`src/rtl/avalon_csr_pkg.sv`:
```
// avalon_csr_pkg: register map, default version and access-type lookup for avalon_csr_bank.
package avalon_csr_pkg;
    localparam int unsigned A_NUMPKTS   = 0;
    localparam int unsigned A_START     = 1;
    localparam int unsigned A_STOP      = 2;
    localparam int unsigned A_PKTLENGTH = 3;
    localparam int unsigned A_PAYLOAD   = 4;
    localparam int unsigned A_VERSION   = 5;
    localparam int unsigned A_SCRATCH   = 6;
    localparam int unsigned A_PKT_COUNT = 7;
    localparam logic [63:0] VERSION_DEFAULT = 64'h12;
    typedef enum logic [1:0] {RW, RO, CMD} access_t;
    function automatic access_t access_of(input logic [31:0] a);
        return (a == A_START || a == A_STOP) ? CMD :
               (a == A_VERSION || a == A_PKT_COUNT) ? RO : RW;
    endfunction
endpackage

```
`src/rtl/avalon_csr_bank_if.sv`:
```
// avalon_csr_bank_if: Avalon-MM slave bus signals with master/slave views.
interface avalon_csr_bank_if #(parameter int DATA_W = 32, parameter int ADDR_W = 3);
    logic [ADDR_W-1:0]   address;
    logic                read;
    logic                write;
    logic [DATA_W-1:0]   writedata;
    logic [DATA_W/8-1:0] byteenable;
    logic [DATA_W-1:0]   readdata;
    logic                readdatavalid;
    modport master(output address, read, write, writedata, byteenable, input readdata, readdatavalid);
    modport slave(input address, read, write, writedata, byteenable, output readdata, readdatavalid);
endinterface

```
`src/rtl/avalon_rd_pipe.sv`:
```
// avalon_rd_pipe: LAT-stage valid/data shift register for the fixed-latency read path.
module avalon_rd_pipe #(
    parameter int DATA_W = 32,
    parameter int LAT    = 1
) (
    input  logic              clk,
    input  logic              reset_n,
    input  logic              valid_i,
    input  logic [DATA_W-1:0] data_i,
    output logic              valid_o,
    output logic [DATA_W-1:0] data_o
);
    logic              vld_q [LAT];
    logic [DATA_W-1:0] dat_q [LAT];
    for (genvar s = 0; s < LAT; s++) begin : g_stage
        always_ff @(posedge clk or negedge reset_n)
            if (!reset_n) begin
                vld_q[s] <= 1'b0;
                dat_q[s] <= '0;
            end else begin
                vld_q[s] <= (s == 0) ? valid_i : vld_q[(s == 0) ? 0 : s-1];
                dat_q[s] <= (s == 0) ? data_i  : dat_q[(s == 0) ? 0 : s-1];
            end
    end
    assign valid_o = vld_q[LAT-1];
    assign data_o  = dat_q[LAT-1];
endmodule

```
`src/rtl/avalon_csr_bank.sv`:
```
// avalon_csr_bank: Avalon-MM register bank for the packet generator with byte-enabled
// writes, command pulses, a saturating packet counter and a pipelined read path.
module avalon_csr_bank
    import avalon_csr_pkg::*;
#(
    parameter int DATA_W       = 32,
    parameter int NUM_REGS     = 8,
    parameter int ADDR_W       = $clog2(NUM_REGS),
    parameter int READ_LATENCY = 1,
    parameter logic [DATA_W-1:0] VERSION = DATA_W'(VERSION_DEFAULT)
) (
    input  logic              clk,
    input  logic              reset_n,
    avalon_csr_bank_if.slave  bus,
    input  logic              pkt_done,
    output logic [DATA_W-1:0] cfg_numpkts,
    output logic [DATA_W-1:0] cfg_pktlength,
    output logic [DATA_W-1:0] cfg_payload,
    output logic              start_pulse,
    output logic              stop_pulse
);
    localparam int BE_W = DATA_W/8;
    logic [DATA_W-1:0] regs_q [NUM_REGS];
    logic [DATA_W-1:0] regs_d [NUM_REGS];
    logic [DATA_W-1:0] count_q, count_d, rdata, rd_dat;
    logic [31:0]       addr;
    logic              start_q, stop_q, start_cmd, stop_cmd, cmd, rd_req, rd_vld;
    access_t           acc;
    assign addr      = 32'(bus.address);
    assign acc       = access_of(addr);
    assign cmd       = bus.write && acc == CMD && bus.byteenable[0] && bus.writedata[0];
    assign start_cmd = cmd && addr == A_START;
    assign stop_cmd  = cmd && addr == A_STOP;
    // A simultaneous write wins over the read, so the read never enters the pipe.
    assign rd_req    = bus.read && !bus.write;
    assign rdata     = addr == A_VERSION   ? VERSION :
                       addr == A_PKT_COUNT ? count_q :
                       acc == RW           ? regs_q[bus.address] : '0;
    assign count_d   = start_cmd ? '0 : (pkt_done && !(&count_q)) ? count_q + 1'b1 : count_q;
    always_comb begin
        regs_d = regs_q;
        for (int b = 0; b < BE_W; b++)
            if (bus.write && acc == RW && bus.byteenable[b])
                regs_d[bus.address][8*b +: 8] = bus.writedata[8*b +: 8];
    end
    always_ff @(posedge clk or negedge reset_n)
        if (!reset_n) begin
            regs_q  <= '{default: '0};
            count_q <= '0;
            start_q <= 1'b0;
            stop_q  <= 1'b0;
        end else begin
            regs_q  <= regs_d;
            count_q <= count_d;
            start_q <= start_cmd;
            stop_q  <= stop_cmd;
        end
    avalon_rd_pipe #(.DATA_W(DATA_W), .LAT(READ_LATENCY)) u_rd_pipe (
        .clk     (clk),
        .reset_n (reset_n),
        .valid_i (rd_req),
        .data_i  (rd_req ? rdata : '0),
        .valid_o (rd_vld),
        .data_o  (rd_dat)
    );
    assign bus.readdatavalid = rd_vld;
    assign bus.readdata      = rd_dat;
    assign cfg_numpkts       = regs_q[A_NUMPKTS];
    assign cfg_pktlength     = regs_q[A_PKTLENGTH];
    assign cfg_payload       = regs_q[A_PAYLOAD];
    assign start_pulse       = start_q;
    assign stop_pulse        = stop_q;
endmodule

```
`src/flat_wrapper.sv`:
```
// flat-port wrapper written by rule: the top's interface ports become plain ports
module avalon_csr_bank_flat import avalon_csr_pkg::*;
#(
    parameter int DATA_W       = 32,
    parameter int NUM_REGS     = 8,
    parameter int ADDR_W       = $clog2(NUM_REGS),
    parameter int READ_LATENCY = 1,
    parameter logic [DATA_W-1:0] VERSION = DATA_W'(VERSION_DEFAULT)
)
  (clk, reset_n, pkt_done, cfg_numpkts, cfg_pktlength, cfg_payload, start_pulse, stop_pulse, bus_address, bus_read, bus_write, bus_writedata, bus_byteenable, bus_readdata, bus_readdatavalid);
  avalon_csr_bank_if #(.DATA_W(DATA_W), .ADDR_W(ADDR_W)) bus_i ();
  input  logic clk;
  input  logic reset_n;
  input  logic pkt_done;
  output logic [DATA_W-1:0] cfg_numpkts;
  output logic [DATA_W-1:0] cfg_pktlength;
  output logic [DATA_W-1:0] cfg_payload;
  output logic start_pulse;
  output logic stop_pulse;
  input wire logic [$bits(bus_i.address)-1:0] bus_address;
  input wire logic [$bits(bus_i.read)-1:0] bus_read;
  input wire logic [$bits(bus_i.write)-1:0] bus_write;
  input wire logic [$bits(bus_i.writedata)-1:0] bus_writedata;
  input wire logic [$bits(bus_i.byteenable)-1:0] bus_byteenable;
  output wire logic [$bits(bus_i.readdata)-1:0] bus_readdata;
  output wire logic [$bits(bus_i.readdatavalid)-1:0] bus_readdatavalid;
  assign bus_i.address = bus_address;
  assign bus_i.read = bus_read;
  assign bus_i.write = bus_write;
  assign bus_i.writedata = bus_writedata;
  assign bus_i.byteenable = bus_byteenable;
  assign bus_readdata = bus_i.readdata;
  assign bus_readdatavalid = bus_i.readdatavalid;
  avalon_csr_bank #(.DATA_W(DATA_W), .NUM_REGS(NUM_REGS), .ADDR_W(ADDR_W), .READ_LATENCY(READ_LATENCY), .VERSION(VERSION)) u_core (.clk(clk), .reset_n(reset_n), .bus(bus_i), .pkt_done(pkt_done), .cfg_numpkts(cfg_numpkts), .cfg_pktlength(cfg_pktlength), .cfg_payload(cfg_payload), .start_pulse(start_pulse), .stop_pulse(stop_pulse));
endmodule
```
`config.mk`:
```
export PLATFORM = asap7
export DESIGN_NAME = avalon_csr_bank_flat
export DESIGN_NICKNAME = d
export VERILOG_FILES = /design/src/rtl/avalon_csr_pkg.sv /design/src/rtl/avalon_csr_bank_if.sv /design/src/rtl/avalon_rd_pipe.sv /design/src/rtl/avalon_csr_bank.sv /design/src/flat_wrapper.sv
export SDC_FILE = /design/constraint.sdc
export NUM_CORES = 1
export LEC_CHECK = 0
export BUFFER_PORTS_ARGS = -buffer_cell BUFx2_ASAP7_75t_R
export CAP_MARGIN = 20
export CORE_AREA = 1 1 16.4 24.3
export CORNER = BC
export DETAILED_ROUTE_END_ITERATION = 6
export DIE_AREA = 0 0 17.4 25.3
export GPL_TIMING_DRIVEN = 0
export HOLD_SLACK_MARGIN = 6.0
export PLACE_DENSITY = 0.76
export SYNTH_ARGS = -nofsm -noshare
export SYNTH_HDL_FRONTEND = slang
export SYNTH_SLANG_ARGS = --single-unit
export TNS_END_PERCENT = 10
```
`constraint.sdc`:
```
# times in ps, capacitances in fF
create_clock -name clk -period 320 [get_ports clk]
set_clock_uncertainty 15 [all_clocks]
set_input_delay 16 -clock clk [delete_from_list [all_inputs] [get_ports clk]]
set_output_delay 16 -clock clk [all_outputs]
set_load 0.5 [all_outputs]
```
==> results of run 1 <==
-- worst max-delay path: stages, from the launching register on --
cell and delay (ps):
DFFASRHQNx1_ASAP7_75t_R 55, OR5x1_ASAP7_75t_R 48, OR4x2_ASAP7_75t_R 42, OA31x2_ASAP7_75t_R 31, BUFx12f_ASAP7_75t_R 22, NAND2x2_ASAP7_75t_R 11, AND3x2_ASAP7_75t_R 21
-- registers in the layout (all words and copies together) (netlist names) --
| register | flops |
|---|---|
| u_core.regs_q | 32 |
| u_core.cfg_payload | 32 |
| u_core.stop_pulse | 1 |
| u_core.count_q | 32 |
| u_core.start_pulse | 1 |
| u_core.u_rd_pipe.valid_o | 1 |
| u_core.u_rd_pipe.data_o | 32 |
| u_core.cfg_pktlength | 32 |
| u_core.cfg_numpkts | 32 |
-- how the worst max path moves through the flow --
stage | start | end | slack, ps | cells after the start
floorplan | u_core.count_q[18] | u_core.count_q[7] | 83 | 6
CTS | u_core.count_q[18] | u_core.count_q[7] | 58 | 6
finish | u_core.count_q[18] | u_core.count_q[7] | 51 | 6
detailed placement | u_core.count_q[18] | u_core.count_q[29] | 63 | 6
global placement | reset_n | u_core.cfg_payload[11] | 33 | 1
global route | u_core.count_q[18] | u_core.count_q[7] | 51 | 6
-- power groups by stage --
stage / combinational, W / clock, W / sequential, W
floorplan: 0.000673 / 0 / 0.00115
global placement: 0.000905 / 0 / 0.00118
detailed placement: 0.000917 / 0 / 0.00117
CTS: 0.00101 / 0.00101 / 0.00116
global route: 0.00107 / 0.00103 / 0.00117
finish: 0.00102 / 0.00100 / 0.00116
-- cells in the mapped netlist (13+ instances only) --
cell	number
OA21x2_ASAP7_75t_R	103
AND3x1_ASAP7_75t_R	22
BUFx2_ASAP7_75t_R	170
NAND2x1_ASAP7_75t_R	101
OA211x2_ASAP7_75t_R	14
AO21x1_ASAP7_75t_R	110
AO32x1_ASAP7_75t_R	25
NOR2x1_ASAP7_75t_R	109
AND2x2_ASAP7_75t_R	38
AND4x1_ASAP7_75t_R	13
INVx1_ASAP7_75t_R	173
DFFASRHQNx1_ASAP7_75t_R	195
AO221x1_ASAP7_75t_R	29
-- layout make-up --
cell class / instances / area, um2 / area share (%)
Sequential cell: 195 / 73.92 / 35.46
Multi-Input combinational cell: 639 / 63.26 / 30.34
Timing Repair Buffer: 398 / 29.54 / 14.17
Buffer: 176 / 13.21 / 6.336
Tie cell: 195 / 8.529 / 4.091
Inverter: 173 / 7.567 / 3.630
Clock buffer: 24 / 6.721 / 3.224
Tap cell: 172 / 5.016 / 2.406
Clock inverter: 8 / 0.7144 / 0.3427
-- metal layers --
layer | wire length (um) | vias to the layer above | track usage, %
M7 | 0 | - | 0
M6 | 0 | 0 | 0
M5 | 154 | 0 | 3.396
M4 | 536 | 171 | 3.069
M3 | 2374 | 1084 | 27.03
M2 | 1301 | 7164 | 23.97
M1 | - | 4805 | -
-- kinds of logic after synthesis --
kind of cell	count (synthesis)	synth area share [%]
DFF	195	46.78
other	1	0.02768
xor gates and xnor gates	1	0.1015
AOI/OAI and AO/OA	302	20.25
and+or+nand+nor	336	19.69
buffers and inverters	349	13.15
-- metrics by stage --
stage | std cells | area [um2] | hold slack (ps) | utilization (%)
floorplan | 1378 | 166.5 | -15.90 | -
global placement | 1723 | 184.1 | 19.72 | 51.70
detailed placement | 1725 | 184.8 | 20.17 | 51.89
CTS | 1980 | 208.5 | 6.207 | 58.54
global route | 1980 | 208.5 | 7.790 | 58.54
finish | 1980 | 208.5 | 8.406 | 58.54
-- repair_timing --
item,in CTS,in global routing
resized for setup,0,0
hold buffers,223,0
endpoints found under the hold margin,299,0
==> flow_summary_export.csv, run 1 <==
group,metric,value,unit
setup_path,crit_fanout,10,
cts,worst_skew_pair.late_latency,61,ps
cells_and_area,antenna-diode-count,0,
cts,ctsLongestPathBuffers,2,
route,wl_per_cell,2.206,um
yosys,synth_top_cells_by_area,"DFFASRHQNx1_ASAP7_75t_R, BUFx2_ASAP7_75t_R, OA21x2_ASAP7_75t_R",
timing,rsz0062_at_grt,"false",
grt,global_route_wire_length_before_repair,6.565,mm
power,static-leakage-power,103.6,nW
route,first_iter_violations,359,
yosys,yosysWarningCount,1,
route,postRouteAntennaNets,0,
floorplanning,core_area,356.1,um2
yosys,synth.top_cell.area_share,46.78,%
power,p_seq_share,36.4,%
yosys,ys_seq_elements,195,
outcome,run_status,"finished clean",
grt,largest_net_degree_at_the_start_of_global_routing,80,
yosys,synthDominantAreaCellType,"DFFASRHQNx1_ASAP7_75t_R",
place,place_hpwl,3.255,mm
floorplanning,die-width,17.40,um
yosys,asyncSetResetFlopFracSynth,100.0,%
route,drt_drc_violations_left,0,
place,place.gp.congestion,0.6450,
power,report.power.total,0.003187,W
power,share_comb_of_total_power,32.1,%
cells_and_area,final_layout_size_suffix_gt1_share,43.36,%
setup_path,critPathLaunchType,"flop",
setup_path,r2r-end,"u_core.count_q[7]",
setup_path,timing.setup.critical_path_class,"flop to flop",
cts,cts_h_tree_depth,4,
power,netSwitchingFraction,30.68,%
yosys,synth-main-ff-cell,"DFFASRHQNx1_ASAP7_75t_R",
yosys,number_of_instances_in_the_synthesized_netlist,1184,
floorplanning,die_area,440.2,um2
setup_path,reg2reg_slack,51,ps
route,drt_wl_total,4.367,mm
cts,cts_inserted_buffers,17,
cts,cts-root-buf,"BUFx8_ASAP7_75t_R",
yosys,netlist_area,158.0,um2
timing,fin_worst_setup_slack,51.14,ps
power,powerDensity,15280,mW/mm2
cts,clk_pin_slew_worst_paths,11,ps
setup_path,worst_setup_ep_type,"flop",
power,power.share.clock,31.5,%
place,buffer_ports.inserted,173,
yosys,synth_cell_types,38,
hold_path,timing.hold.worst.class,"primary input to async pin",
timing,final.setup.tns,0,ps
setup_path,ff_to_ff_start,"u_core.count_q[18]",
cells_and_area,syn_to_final_growth,31.95,%
cts,cts_sinks,195,
cells_and_area,design.final.nets,1839,
cells_and_area,mostFrequentLayoutCells,"BUFx2_ASAP7_75t_R, DFFASRHQNx1_ASAP7_75t_R, TIEHIx1_ASAP7_75t_R, INVx1_ASAP7_75t_R, AO21x1_ASAP7_75t_R",
timing,finalSetupViolations,0,
setup_path,critPathArrivalTime,298,ps
cells_and_area,mostFrequentLayoutCell,"BUFx2_ASAP7_75t_R",
timing,slew_headroom,28.13,%
floorplanning,std_cell_rows,86,
yosys,sequential_element_share_of_the_synthesized_area,46.78,%
timing,max_fclk,3719,MHz
timing,worstMarginPinSlew,230.0,ps
power,peakVddDrop,5566,uV
route,dr_total_vias,13220,
setup_path,cell_depth_of_the_worst_flop_to_flop_path,6,
place,pre_cts_ws,62.64,ps
run,count_of_max_cap_constraint_violations,0,
cells_and_area,num-fill-cells,1870,
route,vias_per_cell,6.679,
grt,grt_usage,11.89,%
floorplanning,boundaryPins,175,
floorplanning,start_util,44.37,%
timing,fin_crit,268.9,ps
setup_path,critPathRequiredTime,349,ps
grt,grt-ovfl-total,0,
yosys,syn_area_cell,0.1334,um2
floorplanning,chipHeight,25.30,um
route,dr.pass1.iters,4,
grt,grt_pass1_vias,12110,
cts,number_of_buffers_inserted_by_post_cts_setup_repair,0,
power,power.net_switching,0.0009776,W
cts,tritoncts,"built",
power,internal_power_component,0.002209,W
timing,final_hold_viol_count,0,
timing,drv_slew,0,
timing,crit_share_post_route,84.02,%
Note: power is estimated with default switching activity, not from simulation.
==> run 2: changes to the inputs <==
==> constraint.sdc (replaced) <==
# times in ps, capacitances in fF
create_clock -name clk -period 270 [get_ports clk]
set_clock_uncertainty 15 [all_clocks]
set_input_delay 13.5 -clock clk [delete_from_list [all_inputs] [get_ports clk]]
set_output_delay 13.5 -clock clk [all_outputs]
set_load 0.5 [all_outputs]
==> run 2 against run 1 <==
Clock-buffer cell count did not move. Sequential cell count is the same. Worst setup slack lost 50 ps. Final cell count rose by 0.35%. Wire length up 0.23%. Register-to-register slack got worse by 50 ps. Via count rose by 0.11%. Die area unchanged. Sequential power is 19% higher.
==> flow_summary_export.csv, run 2 (same netlist as run 1, synthesis figures left out) <==
group,metric,value,unit
outcome,run_status,"finished clean",
cts,number_of_buffers_inserted_by_post_cts_setup_repair,0,
timing,max_fclk,3716,MHz
route,postRouteAntennaNets,0,
timing,rsz0062_at_grt,"false",
cells_and_area,final_layout_size_suffix_gt1_share,43.58,%
floorplanning,std_cell_rows,86,
grt,grt_usage,11.91,%
timing,crit_share_post_route,99.68,%
setup_path,crit_buf_inv,1,
route,drt_drc_violations_left,0,
cts,cts_sinks,195,
setup_path,cell_depth_of_the_worst_flop_to_flop_path,6,
timing,fin_crit,269.1,ps
setup_path,worst_setup_ep_type,"flop",
route,drt_wl_total,4.377,mm
setup_path,critPathRequiredTime,301,ps
run,count_of_max_cap_constraint_violations,0,
cells_and_area,final_core_util,58.69,%
cts,cts_inserted_buffers,17,
grt,global_route_wire_length_before_repair,6.584,mm
route,wl_per_cell,2.203,um
cells_and_area,area.sequential,73.92,um2
timing,drv_slew,0,
cts,cts-root-buf,"BUFx8_ASAP7_75t_R",
setup_path,crit_fanout,10,
cells_and_area,num-fill-cells,1864,
grt,grt_pass1_vias,12140,
power,peakVddDrop,6609,uV
cts,ctsLongestPathBuffers,2,
route,dr_total_vias,13240,
cts,tritoncts,"built",
setup_path,timing.setup.critical_path_class,"flop to flop",
route,m3_wirelength,2.362,mm
cts,cts_h_tree_depth,4,
route,vias_per_cell,6.662,
cells_and_area,multi_input_comb_area,63.26,um2
setup_path,crit_chain,"OR5x1 > OR4x2 > OA31x2 > BUFx12f > NAND2x2 > OA211x2",
route,dr.pass1.iters,4,
timing,worstMarginPinSlew,231.6,ps
hold_path,timing.hold.worst_endpoint,"u_core.cfg_numpkts[19]",
hold_path,worstHoldPathCells,6,
floorplanning,start_util,44.37,%
setup_path,critPathArrivalTime,300,ps
power,static-leakage-power,103.9,nW
place,place_hpwl,3.255,mm
setup_path,ff_to_ff_start,"u_core.count_q[18]",
floorplanning,boundaryPins,175,
hold_path,min_from,"bus_writedata[19]",
setup_path,r2r-end,"u_core.count_q[29]",
floorplanning,chipHeight,25.30,um
timing,final_hold_viol_count,0,
power,powerDensity,18090,mW/mm2
timing,slew_headroom,27.62,%
cells_and_area,syn_to_final_growth,32.27,%
place,place.gp.congestion,0.6450,
place,buffer_ports.inserted,173,
setup_path,cp_slowest_stage_delay,55,ps
cts,worst_skew_pair.late_latency,62,ps
setup_path,reg2reg_slack,0.9,ps
cells_and_area,mostFrequentLayoutCells,"BUFx2_ASAP7_75t_R, DFFASRHQNx1_ASAP7_75t_R, TIEHIx1_ASAP7_75t_R, INVx1_ASAP7_75t_R, AO21x1_ASAP7_75t_R",
route,m4_wire_len,560,um
hold_path,timing.hold.worst.class,"primary input to flop",
cts,hold_buffers,230,
cells_and_area,antenna-diode-count,0,
cells_and_area,design.final.nets,1846,
cts,post_cts.resized_instances,0,
setup_path,worst_path_max_delay_cell,"DFFASRHQNx1_ASAP7_75t_R",
cts,clk_pin_slew_worst_paths,12,ps
grt,largest_net_degree_at_the_start_of_global_routing,80,
route,wl_m2,1.287,mm
power,report.power.total,0.003781,W
floorplanning,core_area,356.1,um2
grt,grt-ovfl-total,0,
floorplanning,die-width,17.40,um
floorplanning,die_area,440.2,um2
setup_path,critPathLaunchType,"flop",
timing,finalSetupViolations,0,
setup_path,crit_family,"simple AND/OR/NAND/NOR gates",
cells_and_area,mostFrequentLayoutCell,"BUFx2_ASAP7_75t_R",
route,first_iter_violations,343,
run 2: area by class of cell:
cell class | instances | area share, %
Sequential cell | 195 | 35.37
Tie cell | 195 | 4.081
Clock inverter | 8 | 0.3418
Inverter | 173 | 3.621
Tap cell | 172 | 2.400
Multi-Input combinational cell | 639 | 30.27
Clock buffer | 24 | 3.216
Buffer | 176 | 6.321
Timing Repair Buffer | 405 | 14.38
run 2: per-layer routing:
metal  global-route usage [%]  up-vias
M1                          -     4819
M5                      3.297        2
M2                      24.01     7113
M3                      27.13     1130
M7                          0        -
M4                      3.122      174
M6                          0        0
run 2: how the worst max path moves through the flow:
stage                       start                endpoint  slack [ps]  cells past startpoint
2_1_floorplan  u_core.count_q[18]       u_core.count_q[7]          33                      6
3_3_place_gp              reset_n  u_core.cfg_payload[11]         -14                      1
3_5_place_dp   u_core.count_q[18]      u_core.count_q[29]          13                      6
4_1_cts        u_core.count_q[18]       u_core.count_q[7]           8                      6
5_1_grt        u_core.count_q[18]       u_core.count_q[7]         0.7                      6
6_report       u_core.count_q[18]      u_core.count_q[29]         0.9                      6
run 2: tightest hold or removal path, delay by kind of cell:
| family | cells | cell delay [ps] |
|---|---|---|
| buf+inv | 5 | 64 |
| compound gates | 1 | 18 |
run 2: through the flow:
step / instances / cell area (um2) / hold slack, ps / setup slack [ps] / TNS (ps)
6_report: 1987 / 209.0 / 8.127 / 0.8672 / 0
5_1_grt: 1987 / 209.0 / 7.696 / 0.6976 / 0
4_1_cts: 1987 / 209.0 / 6.522 / 7.709 / 0
3_5_place_dp: 1725 / 184.8 / 17.67 / 12.64 / 0
3_3_place_gp: 1723 / 184.1 / 17.22 / -14.07 / -846.5
2_1_floorplan: 1378 / 166.5 / -18.40 / 32.64 / 0
run 2: report_power, final:
part	internal, W	switching (W)
Clock	0.000729	0.000458
Combinational	0.000713	0.000505
Sequential	0.00118	0.000196
Total	0.00262	0.00116
==> run 3: changes to the inputs <==
--- a/config.mk
+++ b/config.mk
@@ -13,7 +13,7 @@
 export DIE_AREA = 0 0 17.4 25.3
 export GPL_TIMING_DRIVEN = 0
 export HOLD_SLACK_MARGIN = 6.0
-export PLACE_DENSITY = 0.76
+export PLACE_DENSITY = 0.66
 export SYNTH_ARGS = -nofsm -noshare
 export SYNTH_HDL_FRONTEND = slang
 export SYNTH_SLANG_ARGS = --single-unit
==> run 3 against run 2 <==
Worst hold slack better by 1.7 ps. Core utilization is 0.17 points lower. Power decreased by 3.1%. Critical path type unchanged. Critical endpoint unchanged. Largest cell class unchanged. Largest power group unchanged.
==> flow_summary_export.csv, run 3 (same netlist as run 1, synthesis figures left out) <==
group,metric,value,unit
outcome,run_status,"finished clean",
route,first_iter_violations,300,
power,static-leakage-power,103.2,nW
floorplanning,core_area,356.1,um2
cells_and_area,design.final.nets,1848,
place,place_hpwl,3.268,mm
timing,worstMarginPinSlew,209.0,ps
setup_path,critPathArrivalTime,296,ps
route,vias_per_cell,6.561,
place,dpl_cell_area,184.8,um2
cells_and_area,layout.cells.non_filler,1989,
floorplanning,std_cell_rows,86,
power,power.net_switching,0.001153,W
cts,clk_pin_slew_worst_paths,12,ps
timing,drv_slew,0,
grt,globalRoutem3Util,26.41,%
cts,post_cts.resized_instances,0,
floorplanning,chipHeight,25.30,um
cells_and_area,postLayoutCellArea,208.4,um2
cells_and_area,syn_to_final_growth,31.88,%
power,share_comb_of_total_power,33.2,%
timing,finalSetupViolations,0,
cts,cts-root-buf,"BUFx8_ASAP7_75t_R",
route,drt_wl_total,4.368,mm
timing,final_hold_viol_count,0,
power,peakVddDrop,6892,uV
hold_path,timing.hold.worst.class,"primary input to flop",
grt,use_m2,25.29,%
setup_path,timing.setup.critical_path_class,"flop to flop",
grt,grt-ovfl-total,0,
hold_path,min_from,"bus_byteenable[1]",
grt,grt.busiest_layer,"M3",
grt,grt_pass1_vias,11920,
route,wl_per_cell,2.196,um
cts,tritoncts,"built",
power,p_seq_share,37.4,%
setup_path,cell_depth_of_the_worst_flop_to_flop_path,6,
floorplanning,boundaryPins,175,
setup_path,critPathLaunchType,"flop",
power,powerDensity,17590,mW/mm2
route,dr_total_vias,13050,
floorplanning,start_util,44.37,%
grt,grt_use_m4,3.051,%
power,netSwitchingFraction,31.45,%
hold_path,timing.hold.worst_endpoint,"u_core.cfg_numpkts[10]",
grt,global_route_wire_length_before_repair,6.568,mm
cells_and_area,multi_input_comb_area,63.26,um2
setup_path,worst_setup_ep_type,"flop",
setup_path,reg2reg_slack,4,ps
floorplanning,die_area,440.2,um2
place,pre_cts_ws,9.784,ps
cts,cts_sinks,195,
run,count_of_max_cap_constraint_violations,0,
timing,crit_share_post_route,98.70,%
power,internal_power_component,0.002512,W
timing,slew_headroom,34.70,%
timing,fin_worst_setup_slack,3.503,ps
floorplanning,die-width,17.40,um
cts,ctsLongestPathBuffers,2,
timing,fin_crit,266.5,ps
cells_and_area,mostFrequentLayoutCells,"BUFx2_ASAP7_75t_R, DFFASRHQNx1_ASAP7_75t_R, TIEHIx1_ASAP7_75t_R, INVx1_ASAP7_75t_R, AO21x1_ASAP7_75t_R",
cts,worst_skew_pair.late_latency,63,ps
place,placed_cells,1725,
grt,largest_net_degree_at_the_start_of_global_routing,71,
setup_path,critPathLaunch,"u_core.count_q[18]",
hold_path,worstHoldPathCells,7,
cells_and_area,mostFrequentLayoutCell,"BUFx2_ASAP7_75t_R",
route,postRouteAntennaNets,0,
grt,grt_usage,11.96,%
cells_and_area,num-fill-cells,2023,
cells_and_area,area.sequential,73.92,um2
place,buffer_ports.inserted,173,
setup_path,ff_to_ff_start,"u_core.count_q[18]",
timing,max_fclk,3752,MHz
setup_path,r2r-end,"u_core.count_q[29]",
power,power.share.clock,29.4,%
setup_path,crit_fanout,10,
route,drt_drc_violations_left,0,
cts,cts_inserted_buffers,17,
cells_and_area,final_layout_size_suffix_gt1_share,43.64,%
setup_path,critPathRequiredTime,300,ps
cells_and_area,antenna-diode-count,0,
place,place.gp.congestion,0.6381,
cts,cts_h_tree_depth,4,
route,dr.pass1.iters,6,
[run 3: cell count changes in the layout (fill, tap and decap cells not counted)]
cell,previous run,this run
BUFx12_ASAP7_75t_R,5,0
BUFx3_ASAP7_75t_R,2,6
INVx3_ASAP7_75t_R,3,7
BUFx2_ASAP7_75t_R,573,572
INVx4_ASAP7_75t_R,1,2
INVx5_ASAP7_75t_R,4,3
[run 3: what timing repair did]
action,in CTS,in global routing
hold buffers,228,0
endpoints found under the setup margin,0,5
setup buffers,0,4
endpoints found under the hold margin,295,0
[run 3: critical path, cell delays in order (launching register included)]
cell and delay, ps:
DFFASRHQNx1_ASAP7_75t_R 53, OR5x1_ASAP7_75t_R 47, OR4x2_ASAP7_75t_R 42, OA31x2_ASAP7_75t_R 30, BUFx12f_ASAP7_75t_R 22, NAND2x2_ASAP7_75t_R 13, OA211x2_ASAP7_75t_R 20
[run 3: worst max-delay path by stage]
| stage | slack (ps) | end |
|---|---|---|
| 2_1_floorplan | 33 | u_core.count_q[7] |
| 3_3_place_gp | -19 | u_core.cfg_payload[11] |
| 3_5_place_dp | 10 | u_core.count_q[29] |
| 4_1_cts | 5 | u_core.count_q[29] |
| 5_1_grt | -1 | u_core.count_q[29] |
| 6_report | 4 | u_core.count_q[29] |
[run 3: power by group through the flow]
stage | registers, W | logic (W) | clock network [W]
after floorplan | 0.00136 | 0.000798 | 0
after global placement | 0.00139 | 0.00108 | 0
after detailed placement | 0.00139 | 0.00109 | 0
after CTS | 0.00137 | 0.00120 | 0.00108
after global routing | 0.00138 | 0.00127 | 0.00112
final | 0.00137 | 0.00122 | 0.00108
[run 3: cell type report]
| type | count | share of cell area [%] |
|---|---|---|
| plain buffers | 176 | 6.339 |
| clock buffers | 20 | 2.701 |
| clock inverters | 12 | 0.4758 |
| inverters | 173 | 3.631 |
| multi-input cells | 639 | 30.36 |
| flip-flops and latches | 195 | 35.47 |
| well taps | 172 | 2.407 |
| tie cells | 195 | 4.093 |
| repair buffers | 407 | 14.52 |
[run 3: per-stage QoR]
step           utilization (%)  hold slack (ps)  TNS, ps  power (W)
2_1_floorplan                -           -18.40        0   0.002158
3_3_place_gp             51.70            17.30    -1108   0.002470
3_5_place_dp             51.89            17.48        0   0.002472
4_1_cts                  58.42            6.198        0   0.003657
5_1_grt                  58.52            8.156   -1.745   0.003771
6_report                 58.52            9.807        0   0.003665
[run 3: layer usage]
layer	vias up	routed length, um
M1	4823	-
M2	7142	1411
M3	940	2320
M4	140	487
M5	2	140
M6	2	2
M7	-	5
